File: config.mk
export PLATFORM = asap7
export DESIGN_NAME = sisc_exec_ctrl_flat
export DESIGN_NICKNAME = d
export VERILOG_FILES = /design/src/rtl/sisc_pkg.sv /design/src/rtl/sisc_exec_ctrl_if.sv /design/src/rtl/sisc_alu.sv /design/src/rtl/sisc_exec_ctrl.sv /design/src/flat_wrapper.sv
export SDC_FILE = /design/constraint.sdc
export NUM_CORES = 1
export LEC_CHECK = 0
export BUFFER_PORTS_ARGS = -buffer_cell BUFx2_ASAP7_75t_R
export CORE_UTILIZATION = 40
export CORNER = WC
export DETAILED_ROUTE_END_ITERATION = 10
export HOLD_SLACK_MARGIN = 10.0
export PLACE_DENSITY_LB_ADDON = 0.15
export SYNTH_ARGS = -nofsm -noshare
export SYNTH_HDL_FRONTEND = slang
export SYNTH_HIERARCHICAL = 1
export SYNTH_MINIMUM_KEEP_SIZE = 0
export SYNTH_SLANG_ARGS = --single-unit
File: constraint.sdc
# times in ps, capacitances in fF
create_clock -name clk -period 1390 [get_ports clk]
set_clock_uncertainty 15 [all_clocks]
set_input_delay 139 -clock clk [delete_from_list [all_inputs] [get_ports clk]]
set_output_delay 139 -clock clk [all_outputs]
set_load 5 [all_outputs]
File: src/rtl/sisc_pkg.sv
`default_nettype none
// ============================================================================
// Module   : sisc_pkg
// Purpose  : Shared opcodes, ALU functions, FSM states and datapath codes.
// Revision : 1.0 - initial release
// ============================================================================
package sisc_pkg;

  typedef enum logic [3:0] {
    OP_NOP    = 4'd0,
    OP_REG_OP = 4'd1,
    OP_REG_IM = 4'd2,
    OP_SWAP   = 4'd3,
    OP_BRA    = 4'd4,
    OP_BRR    = 4'd5,
    OP_BNE    = 4'd6,
    OP_BNR    = 4'd7,
    OP_LOD    = 4'd8,
    OP_STR    = 4'd9,
    OP_HLT    = 4'd15
  } op_e;

  typedef enum logic [3:0] {
    FN_ADD = 4'd0,
    FN_SUB = 4'd1,
    FN_AND = 4'd2,
    FN_OR  = 4'd3,
    FN_XOR = 4'd4,
    FN_NOT = 4'd5,
    FN_SHL = 4'd6,
    FN_SHR = 4'd7
  } func_e;

  typedef enum logic [2:0] {
    ST_START0    = 3'd0,
    ST_START1    = 3'd1,
    ST_FETCH     = 3'd2,
    ST_DECODE    = 3'd3,
    ST_EXECUTE   = 3'd4,
    ST_MEM       = 3'd5,
    ST_WRITEBACK = 3'd6,
    ST_HALT      = 3'd7
  } state_e;

  localparam logic [1:0] WB_ALU = 2'b00;
  localparam logic [1:0] WB_DM  = 2'b01;
  localparam logic [1:0] WB_RSA = 2'b10;
  localparam logic [1:0] WB_RSB = 2'b11;

  localparam int FLAG_C = 3;
  localparam int FLAG_V = 2;
  localparam int FLAG_N = 1;
  localparam int FLAG_Z = 0;

  localparam logic [1:0] MODE_RR   = 2'b00;
  localparam logic [1:0] MODE_RI   = 2'b01;
  localparam logic [1:0] MODE_ADDR = 2'b10;
  localparam logic [1:0] MODE_PASS = 2'b11;

  function automatic logic [31:0] sext16(input logic [15:0] v);
    return {{16{v[15]}}, v};
  endfunction

endpackage
`default_nettype wire

File: src/rtl/sisc_exec_ctrl_if.sv
`default_nettype none
// ============================================================================
// Module   : sisc_exec_ctrl_if
// Purpose  : Datapath-facing bus of the execution/control core.
// Revision : 1.0 - initial release
// ============================================================================
interface sisc_exec_ctrl_if;
  logic [31:0] instr;
  logic [15:0] pc;
  logic [31:0] rsa;
  logic [31:0] rsb;
  logic [3:0]  stat_in;
  logic [31:0] alu_result;
  logic [3:0]  stat_out;
  logic        stat_en;
  logic [15:0] br_addr;
  logic        rf_we;
  logic        wr_sel;
  logic        rb_sel;
  logic [1:0]  wb_sel;
  logic        ir_load;
  logic        pc_write;
  logic        pc_sel;
  logic        pc_rst;
  logic        mm_sel;
  logic        dm_we;

  // master = control core, slave = surrounding datapath
  modport master (
    input  instr, pc, rsa, rsb, stat_in,
    output alu_result, stat_out, stat_en, br_addr, rf_we, wr_sel, rb_sel,
           wb_sel, ir_load, pc_write, pc_sel, pc_rst, mm_sel, dm_we
  );

  modport slave (
    output instr, pc, rsa, rsb, stat_in,
    input  alu_result, stat_out, stat_en, br_addr, rf_we, wr_sel, rb_sel,
           wb_sel, ir_load, pc_write, pc_sel, pc_rst, mm_sel, dm_we
  );
endinterface
`default_nettype wire

File: src/rtl/sisc_alu.sv
`default_nettype none
// ============================================================================
// Module   : sisc_alu
// Purpose  : 32-bit ALU with {C,V,N,Z} generation and registered outputs.
// Revision : 1.0 - initial release
// ============================================================================
module sisc_alu
  import sisc_pkg::*;
(
  input  logic        clk,
  input  logic        rst_f,
  input  logic        load,
  input  logic [1:0]  mode,
  input  logic [3:0]  func,
  input  logic [31:0] a,
  input  logic [31:0] b,
  input  logic [15:0] imm,
  output logic [31:0] result_q,
  output logic [3:0]  stat_q
);

  logic [31:0] result_d;
  logic [3:0]  stat_d;
  logic [31:0] b_op;
  logic [31:0] addend;
  logic [32:0] sum;
  logic [31:0] res;
  logic        c;
  logic        v;
  func_e       fn;

  always_comb begin
    b_op   = (mode == MODE_RR) ? b : sext16(imm);
    // address and pass modes always use the adder path
    fn     = mode[1] ? FN_ADD : func_e'(func);
    addend = (fn == FN_SUB) ? ~b_op : b_op;
    sum    = {1'b0, a} + {1'b0, addend} + {32'd0, (fn == FN_SUB)};
    res    = sum[31:0];
    c      = sum[32];
    v      = (a[31] == addend[31]) && (res[31] != a[31]);
    case (fn)
      FN_AND:  begin res = a & b_op;            c = 1'b0;  v = 1'b0; end
      FN_OR:   begin res = a | b_op;            c = 1'b0;  v = 1'b0; end
      FN_XOR:  begin res = a ^ b_op;            c = 1'b0;  v = 1'b0; end
      FN_NOT:  begin res = ~a;                  c = 1'b0;  v = 1'b0; end
      FN_SHL:  begin res = {a[30:0], 1'b0};     c = a[31]; v = 1'b0; end
      FN_SHR:  begin res = {1'b0, a[31:1]};     c = a[0];  v = 1'b0; end
      default: ;
    endcase
    if (mode == MODE_PASS) begin
      res = a;
    end

    result_d = result_q;
    stat_d   = stat_q;
    if (load) begin
      result_d = res;
      if (!mode[1]) begin
        stat_d[FLAG_C] = c;
        stat_d[FLAG_V] = v;
        stat_d[FLAG_N] = res[31];
        stat_d[FLAG_Z] = (res == 32'd0);
      end
    end
  end

  always_ff @(posedge clk) begin
    if (rst_f) begin
      result_q <= 32'd0;
      stat_q   <= 4'd0;
    end else begin
      result_q <= result_d;
      stat_q   <= stat_d;
    end
  end

endmodule
`default_nettype wire

File: src/rtl/sisc_exec_ctrl.sv
`default_nettype none
// ============================================================================
// Module   : sisc_exec_ctrl
// Purpose  : Five-cycle control FSM, ALU and branch-target adder of SISC.
// Revision : 1.0 - initial release
// ============================================================================
module sisc_exec_ctrl
  import sisc_pkg::*;
(
  input  logic                    clk,
  input  logic                    rst_f,
  sisc_exec_ctrl_if.master        bus
);

  state_e      state_q;
  state_e      state_d;
  op_e         op;
  logic [3:0]  mm;
  logic [15:0] imm;
  logic        br_taken;
  logic        is_rel;
  logic [1:0]  alu_mode;
  logic [31:0] alu_result;
  logic [3:0]  stat_out;
  logic        unused_fields;

  logic        stat_en, rf_we, wr_sel, rb_sel, ir_load;
  logic        pc_write, pc_sel, pc_rst, mm_sel, dm_we;
  logic [1:0]  wb_sel;

  assign op            = op_e'(bus.instr[31:28]);
  assign mm            = bus.instr[27:24];
  assign imm           = bus.instr[15:0];
  assign unused_fields = ^bus.instr[23:16];

  assign is_rel   = (op == OP_BRR) || (op == OP_BNR);
  assign br_taken = (((op == OP_BRA) || (op == OP_BRR)) && ((bus.stat_in & mm) != 4'd0)) ||
                    (((op == OP_BNE) || (op == OP_BNR)) && ((bus.stat_in & mm) == 4'd0));
  assign bus.br_addr = is_rel ? (bus.pc + imm) : imm;

  always_comb begin
    case (op)
      OP_REG_OP:     alu_mode = MODE_RR;
      OP_REG_IM:     alu_mode = MODE_RI;
      OP_LOD, OP_STR: alu_mode = MODE_ADDR;
      default:       alu_mode = MODE_PASS;
    endcase
  end

  sisc_alu u_alu (
    .clk      (clk),
    .rst_f    (rst_f),
    .load     (state_q == ST_EXECUTE),
    .mode     (alu_mode),
    .func     (mm),
    .a        (bus.rsa),
    .b        (bus.rsb),
    .imm      (imm),
    .result_q (alu_result),
    .stat_q   (stat_out)
  );

  always_comb begin
    state_d  = state_q;
    stat_en  = 1'b0;
    rf_we    = 1'b0;
    wr_sel   = 1'b0;
    rb_sel   = 1'b0;
    wb_sel   = WB_ALU;
    ir_load  = 1'b0;
    pc_write = 1'b0;
    pc_sel   = 1'b0;
    mm_sel   = 1'b0;
    dm_we    = 1'b0;
    pc_rst   = rst_f && (state_q == ST_START0);

    if (rst_f) begin
      state_d = ST_START0;
    end else begin
      // operand selects hold for the whole instruction after decode
      if ((state_q == ST_DECODE) || (state_q == ST_EXECUTE) ||
          (state_q == ST_MEM) || (state_q == ST_WRITEBACK)) begin
        mm_sel = ((op == OP_LOD) || (op == OP_STR)) && mm[3];
        rb_sel = (op == OP_STR) || (op == OP_SWAP);
      end
      case (state_q)
        ST_START0: state_d = ST_START1;
        ST_START1: state_d = ST_FETCH;
        ST_FETCH: begin
          ir_load  = 1'b1;
          pc_write = 1'b1;
          state_d  = ST_DECODE;
        end
        ST_DECODE: begin
          if (br_taken) begin
            pc_write = 1'b1;
            pc_sel   = 1'b1;
          end
          state_d = (op == OP_HLT) ? ST_HALT : ST_EXECUTE;
        end
        ST_EXECUTE: state_d = ST_MEM;
        ST_MEM: begin
          stat_en = (op == OP_REG_OP) || (op == OP_REG_IM);
          dm_we   = (op == OP_STR);
          if (op == OP_SWAP) begin
            rf_we  = 1'b1;
            wr_sel = 1'b1;
            wb_sel = WB_RSB;
          end
          state_d = ST_WRITEBACK;
        end
        ST_WRITEBACK: begin
          if ((op == OP_REG_OP) || (op == OP_REG_IM) || (op == OP_SWAP)) begin
            rf_we  = 1'b1;
            wb_sel = WB_ALU;
          end else if (op == OP_LOD) begin
            rf_we  = 1'b1;
            wb_sel = WB_DM;
          end
          state_d = ST_FETCH;
        end
        ST_HALT: state_d = ST_HALT;
        default: state_d = ST_START0;
      endcase
    end
  end

  always_ff @(posedge clk) begin
    if (rst_f) begin
      state_q <= ST_START0;
    end else begin
      state_q <= state_d;
    end
  end

  assign bus.alu_result = alu_result;
  assign bus.stat_out   = stat_out;
  assign bus.stat_en    = stat_en;
  assign bus.rf_we      = rf_we;
  assign bus.wr_sel     = wr_sel;
  assign bus.rb_sel     = rb_sel;
  assign bus.wb_sel     = wb_sel;
  assign bus.ir_load    = ir_load;
  assign bus.pc_write   = pc_write;
  assign bus.pc_sel     = pc_sel;
  assign bus.pc_rst     = pc_rst;
  assign bus.mm_sel     = mm_sel;
  assign bus.dm_we      = dm_we;

endmodule
`default_nettype wire

File: src/flat_wrapper.sv
// flat-port wrapper written by rule: the top's interface ports become plain ports
module sisc_exec_ctrl_flat import sisc_pkg::*;
  (clk, rst_f, bus_instr, bus_pc, bus_rsa, bus_rsb, bus_stat_in, bus_alu_result, bus_stat_out, bus_stat_en, bus_br_addr, bus_rf_we, bus_wr_sel, bus_rb_sel, bus_wb_sel, bus_ir_load, bus_pc_write, bus_pc_sel, bus_pc_rst, bus_mm_sel, bus_dm_we);
  sisc_exec_ctrl_if bus_i ();
  input  logic clk;
  input  logic rst_f;
  input wire logic [$bits(bus_i.instr)-1:0] bus_instr;
  input wire logic [$bits(bus_i.pc)-1:0] bus_pc;
  input wire logic [$bits(bus_i.rsa)-1:0] bus_rsa;
  input wire logic [$bits(bus_i.rsb)-1:0] bus_rsb;
  input wire logic [$bits(bus_i.stat_in)-1:0] bus_stat_in;
  output wire logic [$bits(bus_i.alu_result)-1:0] bus_alu_result;
  output wire logic [$bits(bus_i.stat_out)-1:0] bus_stat_out;
  output wire logic [$bits(bus_i.stat_en)-1:0] bus_stat_en;
  output wire logic [$bits(bus_i.br_addr)-1:0] bus_br_addr;
  output wire logic [$bits(bus_i.rf_we)-1:0] bus_rf_we;
  output wire logic [$bits(bus_i.wr_sel)-1:0] bus_wr_sel;
  output wire logic [$bits(bus_i.rb_sel)-1:0] bus_rb_sel;
  output wire logic [$bits(bus_i.wb_sel)-1:0] bus_wb_sel;
  output wire logic [$bits(bus_i.ir_load)-1:0] bus_ir_load;
  output wire logic [$bits(bus_i.pc_write)-1:0] bus_pc_write;
  output wire logic [$bits(bus_i.pc_sel)-1:0] bus_pc_sel;
  output wire logic [$bits(bus_i.pc_rst)-1:0] bus_pc_rst;
  output wire logic [$bits(bus_i.mm_sel)-1:0] bus_mm_sel;
  output wire logic [$bits(bus_i.dm_we)-1:0] bus_dm_we;
  assign bus_i.instr = bus_instr;
  assign bus_i.pc = bus_pc;
  assign bus_i.rsa = bus_rsa;
  assign bus_i.rsb = bus_rsb;
  assign bus_i.stat_in = bus_stat_in;
  assign bus_alu_result = bus_i.alu_result;
  assign bus_stat_out = bus_i.stat_out;
  assign bus_stat_en = bus_i.stat_en;
  assign bus_br_addr = bus_i.br_addr;
  assign bus_rf_we = bus_i.rf_we;
  assign bus_wr_sel = bus_i.wr_sel;
  assign bus_rb_sel = bus_i.rb_sel;
  assign bus_wb_sel = bus_i.wb_sel;
  assign bus_ir_load = bus_i.ir_load;
  assign bus_pc_write = bus_i.pc_write;
  assign bus_pc_sel = bus_i.pc_sel;
  assign bus_pc_rst = bus_i.pc_rst;
  assign bus_mm_sel = bus_i.mm_sel;
  assign bus_dm_we = bus_i.dm_we;
  sisc_exec_ctrl u_core (.clk(clk), .rst_f(rst_f), .bus(bus_i));
endmodule
Yosys cells after proc, flatten, opt, wreduce, memory -nomap -nowiden
Cells that the tools add are included.
- add/sub/neg operators: 3
- multiplexer cells: 38
- $mul: 0
- divide/modulo/power cells: 0
- order comparisons: 0
- shifts and indexed selects: 0
- bitwise gates (word level): 7
- reduce and logical (&&, ||, !) cells: 26
- eq/ne operators: 27
- operators by type and width (cell ; number):
    32-bit case mux with 6 select lines ; 1
    32-bit two-way mux ; 3
    32-bit inverter ; 2
    32-bit by 32-bit adder with 33-bit output ; 1
    33-bit by 1-bit adder with 33-bit output ; 1
    32-bit AND ; 1
    4-bit by 3-bit == test with 1-bit output, second input constant ; 8
    32-bit zero test ; 1
    32-bit OR ; 1
    32-bit XOR ; 1
    1-bit two-way mux ; 22
    3-bit case mux with 7 select lines ; 1
    16-bit adder ; 1
    4-bit by 2-bit == test with 1-bit output, second input constant ; 4
    16-bit two-way mux ; 1
    3-bit == test, second input constant ; 4
    4-bit == test, second input constant ; 3
    1-bit logical OR ; 11
    4-bit by 1-bit == test with 1-bit output, second input constant ; 2
    2-bit two-way mux ; 4
    3-bit by 2-bit == test with 1-bit output, second input constant ; 2
    2-bit case mux with 3 select lines ; 1
    6-bit OR reduction ; 1
    1-bit logical AND ; 5
    17 further kinds ; 19
- latch bits: 0
- memories: 0
- ROM bits: 0
- bits in registers: 39
- output and inout port bits: 64
- bits in writable memories: 0
- word-level logic and storage cells: 104

Logic depth before layout (Yosys ltp)
Gate-level depths: netlist of the first run.
- depth in word-level cells: 12
- gate-level depth with buffers: 26
- mapped depth without buffers: 20

Hierarchy
Netlist of the first run, hierarchy kept.
- modules (own cells, without submodules) (module ; cells an instance ; instances ; area each (um^2)):
    sisc_alu ; 1349 ; 1 ; 147.127
    sisc_exec_ctrl ; 217 ; 1 ; 24.072

Worst setup path before layout of the first run
OpenSTA, ideal clock, no wires.
- path type: in2reg
- start: input port bus_instr[28]
- end: register u_core.u_alu.stat_q[0]
- slack: 2.6 ps
- setup time: 30.0 ps
- stages on the path: 26
- arrival time: 1342.3 ps
- path buffers: 7
- path through: BUFx2 -> XOR2x2 -> NAND2x1 -> BUFx12f -> NOR2x2 -> AND4x1 -> BUFx6f -> BUFx4f -> BUFx4f -> BUFx3 -> BUFx3 -> XNOR2x2 -> FAx1 -> AND2x2 -> AO21x1 -> MAJx2 -> AO22x2 -> OA211x2 -> AO211x2 -> XNOR2x2 -> OA21x2 -> OR5x1 -> OR5x1 -> OR5x1 -> OR5x1 -> NAND2x1
- longest elaborated chain between the ends: 12
- elaborated cells between the ends (all ways): 29
- those cells by class: 2 x add/sub; 12 x eq/ne; 6 x mux; 5 x bitwise; 4 x reduce/logical
- RTL lines (what ; RTL line ; RTL):
    start: declaration ; flat_wrapper.sv:7 ; input wire logic [$bits(bus_i.instr)-1:0] bus_instr;
    4-bit == test ; sisc_exec_ctrl.sv:42 ; case (op)
    2-bit OR reduction ; sisc_exec_ctrl.sv:42 ;
    2-bit case mux with 3 select lines * ; sisc_exec_ctrl.sv:42 ;
    via u_core.alu_mode[1] ; sisc_exec_ctrl.sv:22 ; logic [1:0] alu_mode;
    parallel branches: the longest is 9 deep, another holds 32-bit by 32-bit adder with 33-bit output ; n/a ;
    end signal: assignment ; sisc_alu.sv:73 ; stat_q <= stat_d;
    end: declaration ; sisc_alu.sv:19 ; output logic [3:0] stat_q
Mark *: on every way through the listed nets, which the timed path passes.
A chain may end at the register's enable or synchronous reset.

Final worst setup path of the first run
Same ends and word-level chain as after synthesis.

==> results.tsv, run 1 <==
stage	metric	value	unit
detailed_routing	via_per_inst	8.77	
cts	ctsResizeCount	0	
detailed_routing	drcViolationCount	0	
cts	cts.clk_slew.worst_paths	42	ps
cts	clkLatencyLatePin	90	ps
flow_run	cap_violations	0	
cts	cts_tree	built	
synth	yosysTopAreaCell	AO21x1	
synth	synth_area	171	sq um
detailed_routing	num_vias	15500	
global_routing	grt_first_pass_wirelength	7.57	mm
synth	syn_inst	1566	
power_and_ir_drop	ir_drop	0.000352	V
synth	synth.top_cells.by_area	AO21x1, XNOR2x2, DFFHQNx1	
timing	max_freq	829	MHz
global_routing	grt_overflow_total	0	
layout	nets	1734	
detailed_routing	drt-initial-drc-count	289	
critical_path	arrival	1262	ps
min_path	min_path_cells	2	
synth	ys_ff_latch	39	
run_status	run_status	finished clean	
die	die_h	22.7	um
detailed_routing	wl_per_cell	2.89	um
detailed_routing	m2_length	2.12	mm
placement	portBuffers	173	
critical_path	crit_type	input pin to flip-flop	
die	initial_utilization	40.4	%
layout	fin_cells	1767	
synth	yosys_warnings	34	
cts	cts_buffer_depth	2	
critical_path	cp_max_fo	59	
synth	synth.distinct_cells	47	
timing	rsz0062_at_grt	false	
layout	diodes	0	
die	die_area	515	sq um
power_and_ir_drop	power_leakage	2020	nW
die	core_area	423	sq um
detailed_routing	ant_nets	0	
detailed_routing	wl_m4	573	um
detailed_routing	wl	5.10	mm
die	dieWidth	22.7	um
timing	drv_slew	0	
cts	cts-root-buf	BUFx4	
synth	synth-seq-area-share	6.64	%
placement	place_inst	1759	
timing	layout_min_cycle_time	1206	ps
layout	fin_util	42.0	%
min_path	hp-class	input pin to flip-flop	
timing	fin_crit_sh	86.8	%
timing	setup_tns	0	ps
timing	tightest_slew	239	ps
synth	synth.top_cell.area_share	8.12	%
die	ios	182	
timing	slew_headroom	25.3	%
synth	syn_nets	1686	
detailed_routing	drtPass1Iterations	4	
timing	final-setup-viol-count	0	
layout	drive_gt1_share	44.8	%
global_routing	grt_max_degree	64	
die	fp-row-count	76	
critical_path	cp-start-kind	input pin	
critical_path	rr_worst_depth	11	
layout	final_cell_mix	BUFx2, AO21x1, INVx1	
critical_path	cp.required	1445	ps
layout	final_area	178	sq um
cts	cts_sinks	39	
timing	hold_viol	0	
synth	avgSynthCellArea	0.109	sq um
placement	gp_congestion	0.626	
critical_path	end_kind	flip-flop	
placement	dpl.hpwl	4.10	mm
cts	htreeDepth	2	
placement	placed_area	177	sq um
detailed_routing	wl_m3	2.34	mm
power_and_ir_drop	p_per_area	939	mW/mm^2
global_routing	grt_usage	11.6	%
cts	numCtsBuffers	5	
global_routing	grt_pass1_vias	13597	
layout	final_common_cell	BUFx2	
cts	post-cts-setup-buffers	0	
cts	cts-hold-fix-buffers	0	
layout	syn2layout_area_growth	3.96	%
==> routing by layer <==
metal  track usage [%]  vias up
M1                   -     5791
M2                29.2     8652
M3                22.3      982
M4                3.60       73
M5                1.28        2
M6                   0        0
M7                   0        -
==> stage by stage <==
step | hold WS (ps) | total power [W] | setup slack [ps]
floorplan | 76.6 | 0.000132 | 2.65
CTS | 75.8 | 0.000167 | 188
finish | 75.4 | 0.000167 | 184
global route | 76.3 | 0.000173 | 160
detailed placement | 82.2 | 0.000150 | 84.8
global placement | 86.3 | 0.000150 | 86.3
==> registers in the layout, indices dropped and copies added (netlist names) <==
register               cells
u_core/state_q             3
u_core/u_alu/stat_q        4
u_core/u_alu/result_q     32
==> logic make-up after synthesis <==
logic type | after synthesis | synth area share (%)
adder cells (fa/ha/maj) | 44 | 3.46
flip-flops | 39 | 6.64
buffers and inverters | 274 | 10.8
AND/OR/NAND/NOR | 502 | 27.4
AO/OA/AOI/OAI | 589 | 40.6
XOR/XNOR | 118 | 11.1
==> power breakdown <==
group | switching, W | internal [W]
registers | 0.00000139 | 0.0000290
logic | 0.0000635 | 0.0000540
clock network | 0.0000104 | 0.00000682
==> final cells by class <==
| cell class | count | area (sq um) |
|---|---|---|
| Timing Repair Buffer | 201 | 14.9 |
| Clock inverter | 2 | 0.190 |
| Inverter | 114 | 5.03 |
| Clock buffer | 6 | 0.627 |
| Sequential cell | 39 | 11.4 |
| Tap cell | 152 | 4.43 |
| Fill cell | 2395 | 245 |
| Multi-Input combinational cell | 1253 | 141 |
==> synthesized netlist by cell type (all sizes together) <==
| master | n |
|---|---|
| AND4 | 25 |
| XNOR2 | 93 |
| AND3 | 61 |
| OR5 | 22 |
| OA22 | 23 |
| AOI211 | 21 |
| AND2 | 77 |
| OAI22 | 6 |
| AO221 | 21 |
| NOR2 | 54 |
| AO22 | 30 |
| OA31 | 4 |
| OA211 | 87 |
| AOI21 | 46 |
| OA221 | 1 |
| AOI22 | 15 |
| NAND2 | 94 |
| FA | 2 |
| AO222 | 1 |
| XOR2 | 25 |
| DFFHQN | 39 |
| MAJ | 42 |
| NAND3 | 5 |
| OA33 | 7 |
| AO32 | 10 |
| OR2 | 47 |
| NOR3 | 9 |
| AO211 | 11 |
| AO31 | 5 |
| AOI221 | 7 |
| BUF | 160 |
| AO21 | 159 |
| OAI21 | 43 |
| OR3 | 65 |
| OR4 | 34 |
| OA21 | 92 |
| INV | 114 |
| AND5 | 9 |
==> critical path, stage by stage <==
cell	delay (ps)
BUFx2	42
XOR2x2	60
NAND2x1	32
BUFx5	71
NOR2x2	32
AND4x1	57
BUFx5	104
XNOR2x2	92
AO32x1	65
AO21x1	71
AO221x1	72
AO21x1	64
OR4x1	66
AND4x1	31
OR5x1	70
OR5x1	72
OR5x1	75
NAND2x1	19
==> path summary, 6_finish.rpt <==
check	start	endpoint	slack (ps)
setup reg to reg	u_core/state_q[0]	u_core/u_alu/stat_q[0]	525
setup / recovery	bus_instr[28]	u_core/u_alu/stat_q[0]	184
hold / removal	rst_f	u_core/u_alu/stat_q[3]	75
hold reg to reg	u_core/u_alu/stat_q[0]	u_core/u_alu/stat_q[0]	83
Note: power is estimated with default switching activity, not from simulation.
==> run 2: changes to the inputs <==
--- a/config.mk
+++ b/config.mk
@@ -5,12 +5,13 @@
 export SDC_FILE = /design/constraint.sdc
 export NUM_CORES = 1
 export LEC_CHECK = 0
+export ABC_AREA = 1
 export BUFFER_PORTS_ARGS = -buffer_cell BUFx2_ASAP7_75t_R
 export CORE_UTILIZATION = 40
 export CORNER = WC
 export DETAILED_ROUTE_END_ITERATION = 10
 export HOLD_SLACK_MARGIN = 10.0
-export PLACE_DENSITY_LB_ADDON = 0.15
+export PLACE_DENSITY = 0.71
 export SYNTH_ARGS = -nofsm -noshare
 export SYNTH_HDL_FRONTEND = slang
 export SYNTH_HIERARCHICAL = 1
==> run 2 against run 1 <==
  * Via count shrank 12%
  * Setup slack gained 94 ps
  * Wire length shrank 17%
  * Design area shrank 4.2%
  * Critical endpoint unchanged
==> results.tsv, run 2 <==
stage	metric	value	unit	change
synth	synth.distinct_cells	43		was 47
die	die_h	21.9	um	was 22.7 um
layout	diodes	0		unchanged
critical_path	cp_num_cells	24		was 18
die	fp-row-count	73		was 76
critical_path	worst-path-buf-inv	4		was 3
die	die_area	477	sq um	was 515 sq um
detailed_routing	drtPass1Iterations	4		unchanged
power_and_ir_drop	ir_drop	0.000355	V	was 0.000352 V
cts	htreeDepth	2		unchanged
layout	largest_reg_flops	32		unchanged
layout	reg_top3	u_core/u_alu/result_q x32, u_core/u_alu/stat_q x4, u_core/state_q x3		unchanged
layout	final_common_cell	INVx1		was BUFx2
placement	gp_congestion	0.633		was 0.626
cts	cts-hold-fix-buffers	0		unchanged
critical_path	crit_path_max_incr_delay	91	ps	was 104 ps
synth	yosys_warnings	34		unchanged
global_routing	grt_overflow_total	0		unchanged
cts	post-cts-setup-buffers	0		unchanged
layout	final_cell_mix	INVx1, BUFx2, NAND2x1		was BUFx2, AO21x1, INVx1
timing	hold_viol	0		unchanged
placement	dpl.hpwl	3.61	mm	was 4.10 mm
timing	rsz0062_at_grt	false		unchanged
critical_path	cp.required	1454	ps	was 1445 ps
timing	setup_tns	0	ps	unchanged
global_routing	grt_usage	10.5	%	was 11.6%
critical_path	arrival	1176	ps	was 1262 ps
timing	tightest_slew	264	ps	was 239 ps
layout	drive_gt1_share	29.8	%	was 44.8%
layout	largest_register	u_core/u_alu/result_q		unchanged
cts	cts_tree	built		unchanged
synth	synth.top_cells.by_area	OAI21x1, NAND2x1, AOI21x1		was AO21x1, XNOR2x2, DFFHQNx1
critical_path	end_kind	flip-flop		unchanged
critical_path	critPathSlowestCell	NOR2x2		was BUFx5
detailed_routing	drt-initial-drc-count	264		was 289
cts	numCtsBuffers	5		unchanged
synth	synth_area	158	sq um	was 171 sq um
flow_run	cap_violations	0		unchanged
synth	yosysTopAreaCell	OAI21x1		was AO21x1
detailed_routing	wl	4.25	mm	was 5.10 mm
power_and_ir_drop	power_leakage	1880	nW	was 2020 nW
timing	fin_crit_sh	80.0	%	was 86.8%
cts	clkLatencyLatePin	84	ps	was 90 ps
detailed_routing	wl_per_cell	2.34	um	was 2.89 um
critical_path	rr_worst_depth	16		was 11
synth	synthTopCellsByCount	INVx1, NAND2x1, NOR2x1		was AO21x1, BUFx2, INVx1
synth	syn_inst	1545		was 1,566
layout	fin_util	43.6	%	was 42.0%
die	ios	182		unchanged
cts	ctsResizeCount	0		unchanged
cts	cts.clk_slew.worst_paths	36	ps	was 42 ps
critical_path	crit_chain	BUFx2 -> INVx1 -> AND3x1 -> NOR2x1 -> NOR2x2 -> INVx3 -> OAI21x1 -> XOR2x2 -> FAx1 -> INVx1 -> NOR3x1 -> OAI21x1 -> OAI21x1 -> AOI21x1 -> AOI21x1 -> OAI21x1 -> AOI21x1 -> NOR2x1 -> NAND2x1 -> NOR2x1 -> NAND2x1 -> NOR2x1 -> NAND3x1 -> AOI21x1		was BUFx2 -> XOR2x2 -> NAND2x1 -> BUFx5 -> NOR2x2 -> AND4x1 -> BUFx5 -> XNOR2x2 -> AO32x1 -> AO21x1 -> AO221x1 -> AO21x1 -> OR4x1 -> AND4x1 -> OR5x1 -> OR5x1 -> OR5x1 -> NAND2x1
detailed_routing	num_vias	13626		was 15,500
synth	avgSynthCellArea	0.102	sq um	was 0.109 sq um
layout	nets	1785		was 1,734
run_status	run_status	finished clean		unchanged
detailed_routing	ant_nets	0		unchanged
power_and_ir_drop	seqPwrFrac	18.4	%	was 18.3%
critical_path	cp_max_fo	21		was 59
placement	portBuffers	173		unchanged
timing	layout_min_cycle_time	1112	ps	was 1206 ps
synth	syn_nets	1665		was 1,686
detailed_routing	drcViolationCount	0		unchanged
cts	cts-root-buf	BUFx4		unchanged
cts	cts_sinks	39		unchanged
timing	max_freq	899	MHz	was 829 MHz
power_and_ir_drop	pwr-share-comb	70.3	%	was 71.4%
synth	synth_ff_type	DFFHQNx1		unchanged
global_routing	grt_first_pass_wirelength	6.48	mm	was 7.57 mm
critical_path	crit_family	simple AND/OR/NAND/NOR gates		unchanged
die	initial_utilization	40.4	%	about the same
timing	drv_slew	0		unchanged
die	dieWidth	21.9	um	was 22.7 um
min_path	min_path_cells	2		unchanged
min_path	hp-class	flip-flop to flip-flop		was input pin to flip-flop
synth	synth.top_cell.area_share	12.1	%	was 8.12%
synth	synth_most_common_cell	INVx1		was AO21x1
layout	syn2layout_area_growth	8.16	%	was 3.96%
power_and_ir_drop	p_int	0.0000757	W	was 0.0000898 W
cts	cts_buffer_depth	2		unchanged
timing	slew_headroom	17.5	%	was 25.3%
synth	synthArstFlopShare	0	%	unchanged
global_routing	grt_pass1_vias	12382		was 13,597
critical_path	crit_type	input pin to flip-flop		unchanged
detailed_routing	via_per_inst	7.52		was 8.77
power_and_ir_drop	p_per_area	900	mW/mm^2	was 939 mW/mm^2
critical_path	cp-start-kind	input pin		unchanged
die	core_area	391	sq um	was 423 sq um
power_and_ir_drop	power.switching	0.0000759	W	was 0.0000753 W
synth	ys_ff_latch	39		unchanged
synth	synth-seq-area-share	7.21	%	was 6.64%
power_and_ir_drop	clkPwrFrac	11.4	%	was 10.3%
power_and_ir_drop	switching_share	49.4	%	was 45.0%
global_routing	grt_max_degree	45		was 64
timing	final-setup-viol-count	0		unchanged
## run 2: cell count changes after synthesis, sizes merged, moves of 44 or more
| cell | change |
|---|---|
| OA21 | -44 |
| BUF | -78 |
| AOI21 | +94 |
| AO21 | -97 |
| NOR2 | +132 |
| OA211 | -71 |
| OAI21 | +120 |
| NAND2 | +116 |
| XNOR2 | -73 |
| INV | +120 |
## run 2: layout make-up
cell class / instances / area [sq um]
Inverter: 234 / 10.5
Fill cell: 2090 / 220
Clock inverter: 2 / 0.175
Sequential cell: 39 / 11.4
Timing Repair Buffer: 195 / 14.3
Clock buffer: 6 / 0.714
Tap cell: 146 / 4.26
Multi-Input combinational cell: 1190 / 129
## run 2: power by group through the flow
stage	clock network (W)	registers (W)	logic (W)
2_1_floorplan	0	0.0000293	0.0000893
3_3_place_gp	0	0.0000293	0.000106
3_5_place_dp	0	0.0000293	0.000107
4_1_cts	0.0000179	0.0000282	0.000107
5_1_grt	0.0000187	0.0000282	0.000113
6_report	0.0000174	0.0000282	0.000108
## run 2: per-layer routing
layer  vias to the layer above  wire, um  GRT usage, %
M7                           -         0             0
M6                           0         0             0
M5                           2       156          2.76
M4                         104       542          3.02
M3                         976      1950          20.1
M2                        7206      1600          25.2
M1                        5338         -             -
## run 2: worst paths after layout
path                                                  end                       from  slack (ps)
worst max register to register     u_core/u_alu/stat_q[0]          u_core/state_q[2]         818
worst min-delay path            u_core/u_alu/result_q[14]  u_core/u_alu/result_q[14]          83
worst min register to register  u_core/u_alu/result_q[14]  u_core/u_alu/result_q[14]          83
worst max-delay path               u_core/u_alu/stat_q[0]              bus_instr[29]         278
## run 2: worst reg2reg max path, stage delays in order, from the launching register on
cell      delay [ps]
DFFHQNx1         113
INVx1             39
AND3x1            59
INVx2             37
AOI21x1           36
NAND2x1           26
NOR2x1            24
OAI21x1           20
NOR2x1            20
NAND2x1           17
NOR2x1            20
NAND3x1           19
NOR2x1            24
NAND3x1           21
NOR2x1            23
NAND3x1           17
AOI21x1           18
## run 2: cells by family (layout without fill, tap and decap cells)
| group | count (synthesis) | count (layout) | share of synthesized area (%) |
|---|---|---|---|
| fa+ha+maj | 9 | 9 | 0.842 |
| buf+inv | 316 | 437 | 10.8 |
| compound gates | 504 | 504 | 36.4 |
| flops | 39 | 39 | 7.21 |
| xor+xnor | 83 | 83 | 8.46 |
| simple gates | 594 | 594 | 36.3 |
## run 2: metrics by stage
stage               area [sq um]  worst slack, ps  power [W]  std cells  hold WS [ps]
floorplan                    158              412   0.000119       1545          80.1
global placement             170              195   0.000136       1804          83.2
detailed placement           170              186   0.000137       1804          83.5
CTS                          170              276   0.000154       1812          84.1
global route                 170              231   0.000160       1812          86.8
finish                       170              278   0.000153       1812          83.5
==> run 3: changes to the inputs <==
--- a/config.mk
+++ b/config.mk
@@ -11,7 +11,7 @@
 export CORNER = WC
 export DETAILED_ROUTE_END_ITERATION = 10
 export HOLD_SLACK_MARGIN = 10.0
-export PLACE_DENSITY = 0.71
+export PLACE_DENSITY = 0.69
 export SYNTH_ARGS = -nofsm -noshare
 export SYNTH_HDL_FRONTEND = slang
 export SYNTH_HIERARCHICAL = 1
==> constraint.sdc (replaced) <==
# times in ps, capacitances in fF
create_clock -name clk -period 1120 [get_ports clk]
set_clock_uncertainty 15 [all_clocks]
set_input_delay 112 -clock clk [delete_from_list [all_inputs] [get_ports clk]]
set_output_delay 112 -clock clk [all_outputs]
set_load 5 [all_outputs]
==> run 3 against run 2 <==
  * First-iteration DRC count increased by 17%
  * Critical path depth grew 2
  * Clock power increased by 93%
  * Power increased by 32%
  * Die area unchanged
  * Combinational power up 24%
  * Clock-buffer cell count is 1 higher
  * Cell count increased by 0.44%
  * Sequential share of layout area shrank 0.062 points
  * Global-route usage barely moved
  * Hold slack got worse by 25 ps
==> results.tsv, run 3 (synthesis results as in run 2) <==
stage	metric	value	unit	change
detailed_routing	wl	4.23	mm	was 4.25 mm
cts	cts_sinks	39		unchanged
power_and_ir_drop	ir_drop	0.000617	V	was 0.000355 V
timing	setup_tns	0	ps	unchanged
global_routing	grt_usage	10.5	%	about the same
power_and_ir_drop	power_leakage	1920	nW	was 1880 nW
die	core_area	391	sq um	unchanged
min_path	min_path_cells	2		unchanged
placement	portBuffers	173		unchanged
timing	layout_min_cycle_time	975	ps	
critical_path	rr_worst_depth	16		unchanged
cts	numCtsBuffers	5		unchanged
critical_path	reg2reg_from	u_core/state_q[2]		unchanged
global_routing	grt_first_pass_wirelength	6.45	mm	was 6.48 mm
placement	place_inst	1812		was 1,804
detailed_routing	ant_nets	0		unchanged
detailed_routing	drcViolationCount	0		unchanged
critical_path	arrival	1021	ps	was 1176 ps
cts	cts_buffer_depth	2		unchanged
global_routing	grt_pass1_vias	12266		was 12,382
timing	final-setup-viol-count	0		unchanged
layout	fin_cells	1820		was 1,812
cts	htreeDepth	2		unchanged
min_path	hp-class	input pin to flip-flop		was flip-flop to flip-flop
timing	max_freq	1030	MHz	
cts	cts_tree	built		unchanged
die	fp-row-count	73		unchanged
placement	dpl.hpwl	3.61	mm	about the same
timing	drv_slew	0		unchanged
detailed_routing	num_vias	13692		was 13,626
cts	clkLatencyLatePin	85	ps	was 84 ps
critical_path	end_kind	flip-flop		unchanged
cts	cts-hold-fix-buffers	0		unchanged
layout	final_cell_mix	INVx1, BUFx2, NAND2x1		unchanged
detailed_routing	via_per_inst	7.52		about the same
layout	drive_gt1_share	30.1	%	was 29.8%
die	initial_utilization	40.4	%	unchanged
layout	largest_register	u_core/u_alu/result_q		unchanged
timing	slew_headroom	16.3	%	was 17.5%
layout	diodes	0		unchanged
die	die_area	477	sq um	unchanged
die	ios	182		unchanged
power_and_ir_drop	p_per_area	1180	mW/mm^2	was 900 mW/mm^2
cts	cts-root-buf	BUFx4		unchanged
critical_path	cp.required	1167	ps	was 1454 ps
critical_path	cp_max_fo	13		was 21
min_path	min_from	rst_f		was u_core/u_alu/result_q[14]
layout	reg_top3	u_core/u_alu/result_q x32, u_core/u_alu/stat_q x4, u_core/state_q x3		unchanged
cts	post-cts-setup-buffers	0		unchanged
run_status	run_status	finished clean		unchanged
layout	nets	1793		was 1,785
critical_path	ff2ff_setup_slack	497	ps	was 818 ps
layout	final_common_cell	INVx1		unchanged
cts	cts.clk_slew.worst_paths	40	ps	was 36 ps
timing	hold_viol	0		unchanged
die	die_h	21.9	um	unchanged
timing	rsz0062_at_grt	false		unchanged
critical_path	r2r_end	u_core/u_alu/stat_q[0]		unchanged
timing	tightest_slew	268	ps	was 264 ps
flow_run	cap_violations	0		unchanged
min_path	hold_path_end	u_core/u_alu/stat_q[0]		was u_core/u_alu/result_q[14]
cts	ctsResizeCount	0		unchanged
layout	fin_util	44.1	%	was 43.6%
timing	fin_crit_sh	87.0	%	
placement	gp_congestion	0.616		was 0.633
timing	holdWs	58.9	ps	was 83.5 ps
critical_path	crit_type	input pin to flip-flop		unchanged
critical_path	cp-start-kind	input pin		unchanged
detailed_routing	drtPass1Iterations	4		unchanged
layout	syn2layout_area_growth	9.17	%	was 8.16%
global_routing	grt_overflow_total	0		unchanged
global_routing	grt_max_degree	43		was 45
detailed_routing	wl_per_cell	2.32	um	was 2.34 um
die	dieWidth	21.9	um	unchanged
layout	largest_reg_flops	32		unchanged
detailed_routing	drt-initial-drc-count	309		was 264
run 3: changes by cell type in the layout (fill, tap and decap cells not counted), sizes merged:
| cell | change |
|---|---|
| BUF | +9 |
| INV | -1 |
run 3: per-layer routing:
metal | global-route usage (%) | vias to the layer above | wire length [um]
M6 | 0 | 0 | 0
M5 | 2.59 | 0 | 144
M4 | 2.40 | 110 | 476
M7 | 0 | - | 0
M2 | 25.7 | 7373 | 1650
M3 | 20.3 | 859 | 1950
M1 | - | 5350 | -
run 3: worst max-delay path: stages:
cell and delay [ps]:
BUFx2 29, NOR2x1 24, INVx1 23, AO21x1 27, INVx1 19, NAND2x1 78
NOR2x2 66, INVx3 46, BUFx6f 48, OAI21x1 26, XOR2x2 70, XOR2x2 49
INVx1 32, NOR2x1 39, AND2x2 46, AND2x2 33, NAND2x1 17, NAND2x1 30
OR2x2 43, NAND2x1 18, AOI21x1 27, AOI21x1 29, NAND3x1 23, NOR2x1 22
NAND3x1 17, AOI21x1 18
run 3: report_power, final:
group | switching [W] | internal (W)
clock | 0.0000127 | 0.0000209
combinational | 0.0000819 | 0.0000500
sequential | 0.000000638 | 0.0000342
total | 0.0000953 | 0.000105
run 3: layout make-up:
cell class,count,area [sq um]
clock inverter,1,0.117
multi-input combinational,1190,129
clock buffer,7,1.39
inverter,234,10.5
fill,2113,219
sequential,39,11.4
tap,146,4.26
timing repair buffer,203,15.3
run 3: worst max-delay path by stage:
| stage | endpoint | depth (start not counted) | start | slack, ps |
|---|---|---|---|---|
| after floorplan | u_core/u_alu/stat_q[0] | 27 | bus_instr[30] | 169 |
| after global placement | u_core/u_alu/stat_q[0] | 25 | bus_instr[30] | 63 |
| after detailed placement | u_core/u_alu/stat_q[0] | 25 | bus_instr[30] | 56 |
| after CTS | u_core/u_alu/stat_q[0] | 25 | bus_instr[30] | 150 |
| after global routing | u_core/u_alu/stat_q[0] | 26 | bus_instr[30] | 102 |
| final | u_core/u_alu/stat_q[0] | 26 | bus_instr[30] | 145 |
run 3: through the flow:
step | cell area [sq um] | total power, W | setup WS [ps]
6_report | 172 | 0.000202 | 145
5_1_grt | 172 | 0.000210 | 102
4_1_cts | 172 | 0.000202 | 150
3_5_place_dp | 171 | 0.000170 | 55.9
3_3_place_gp | 171 | 0.000168 | 63.2
2_1_floorplan | 158 | 0.000147 | 169
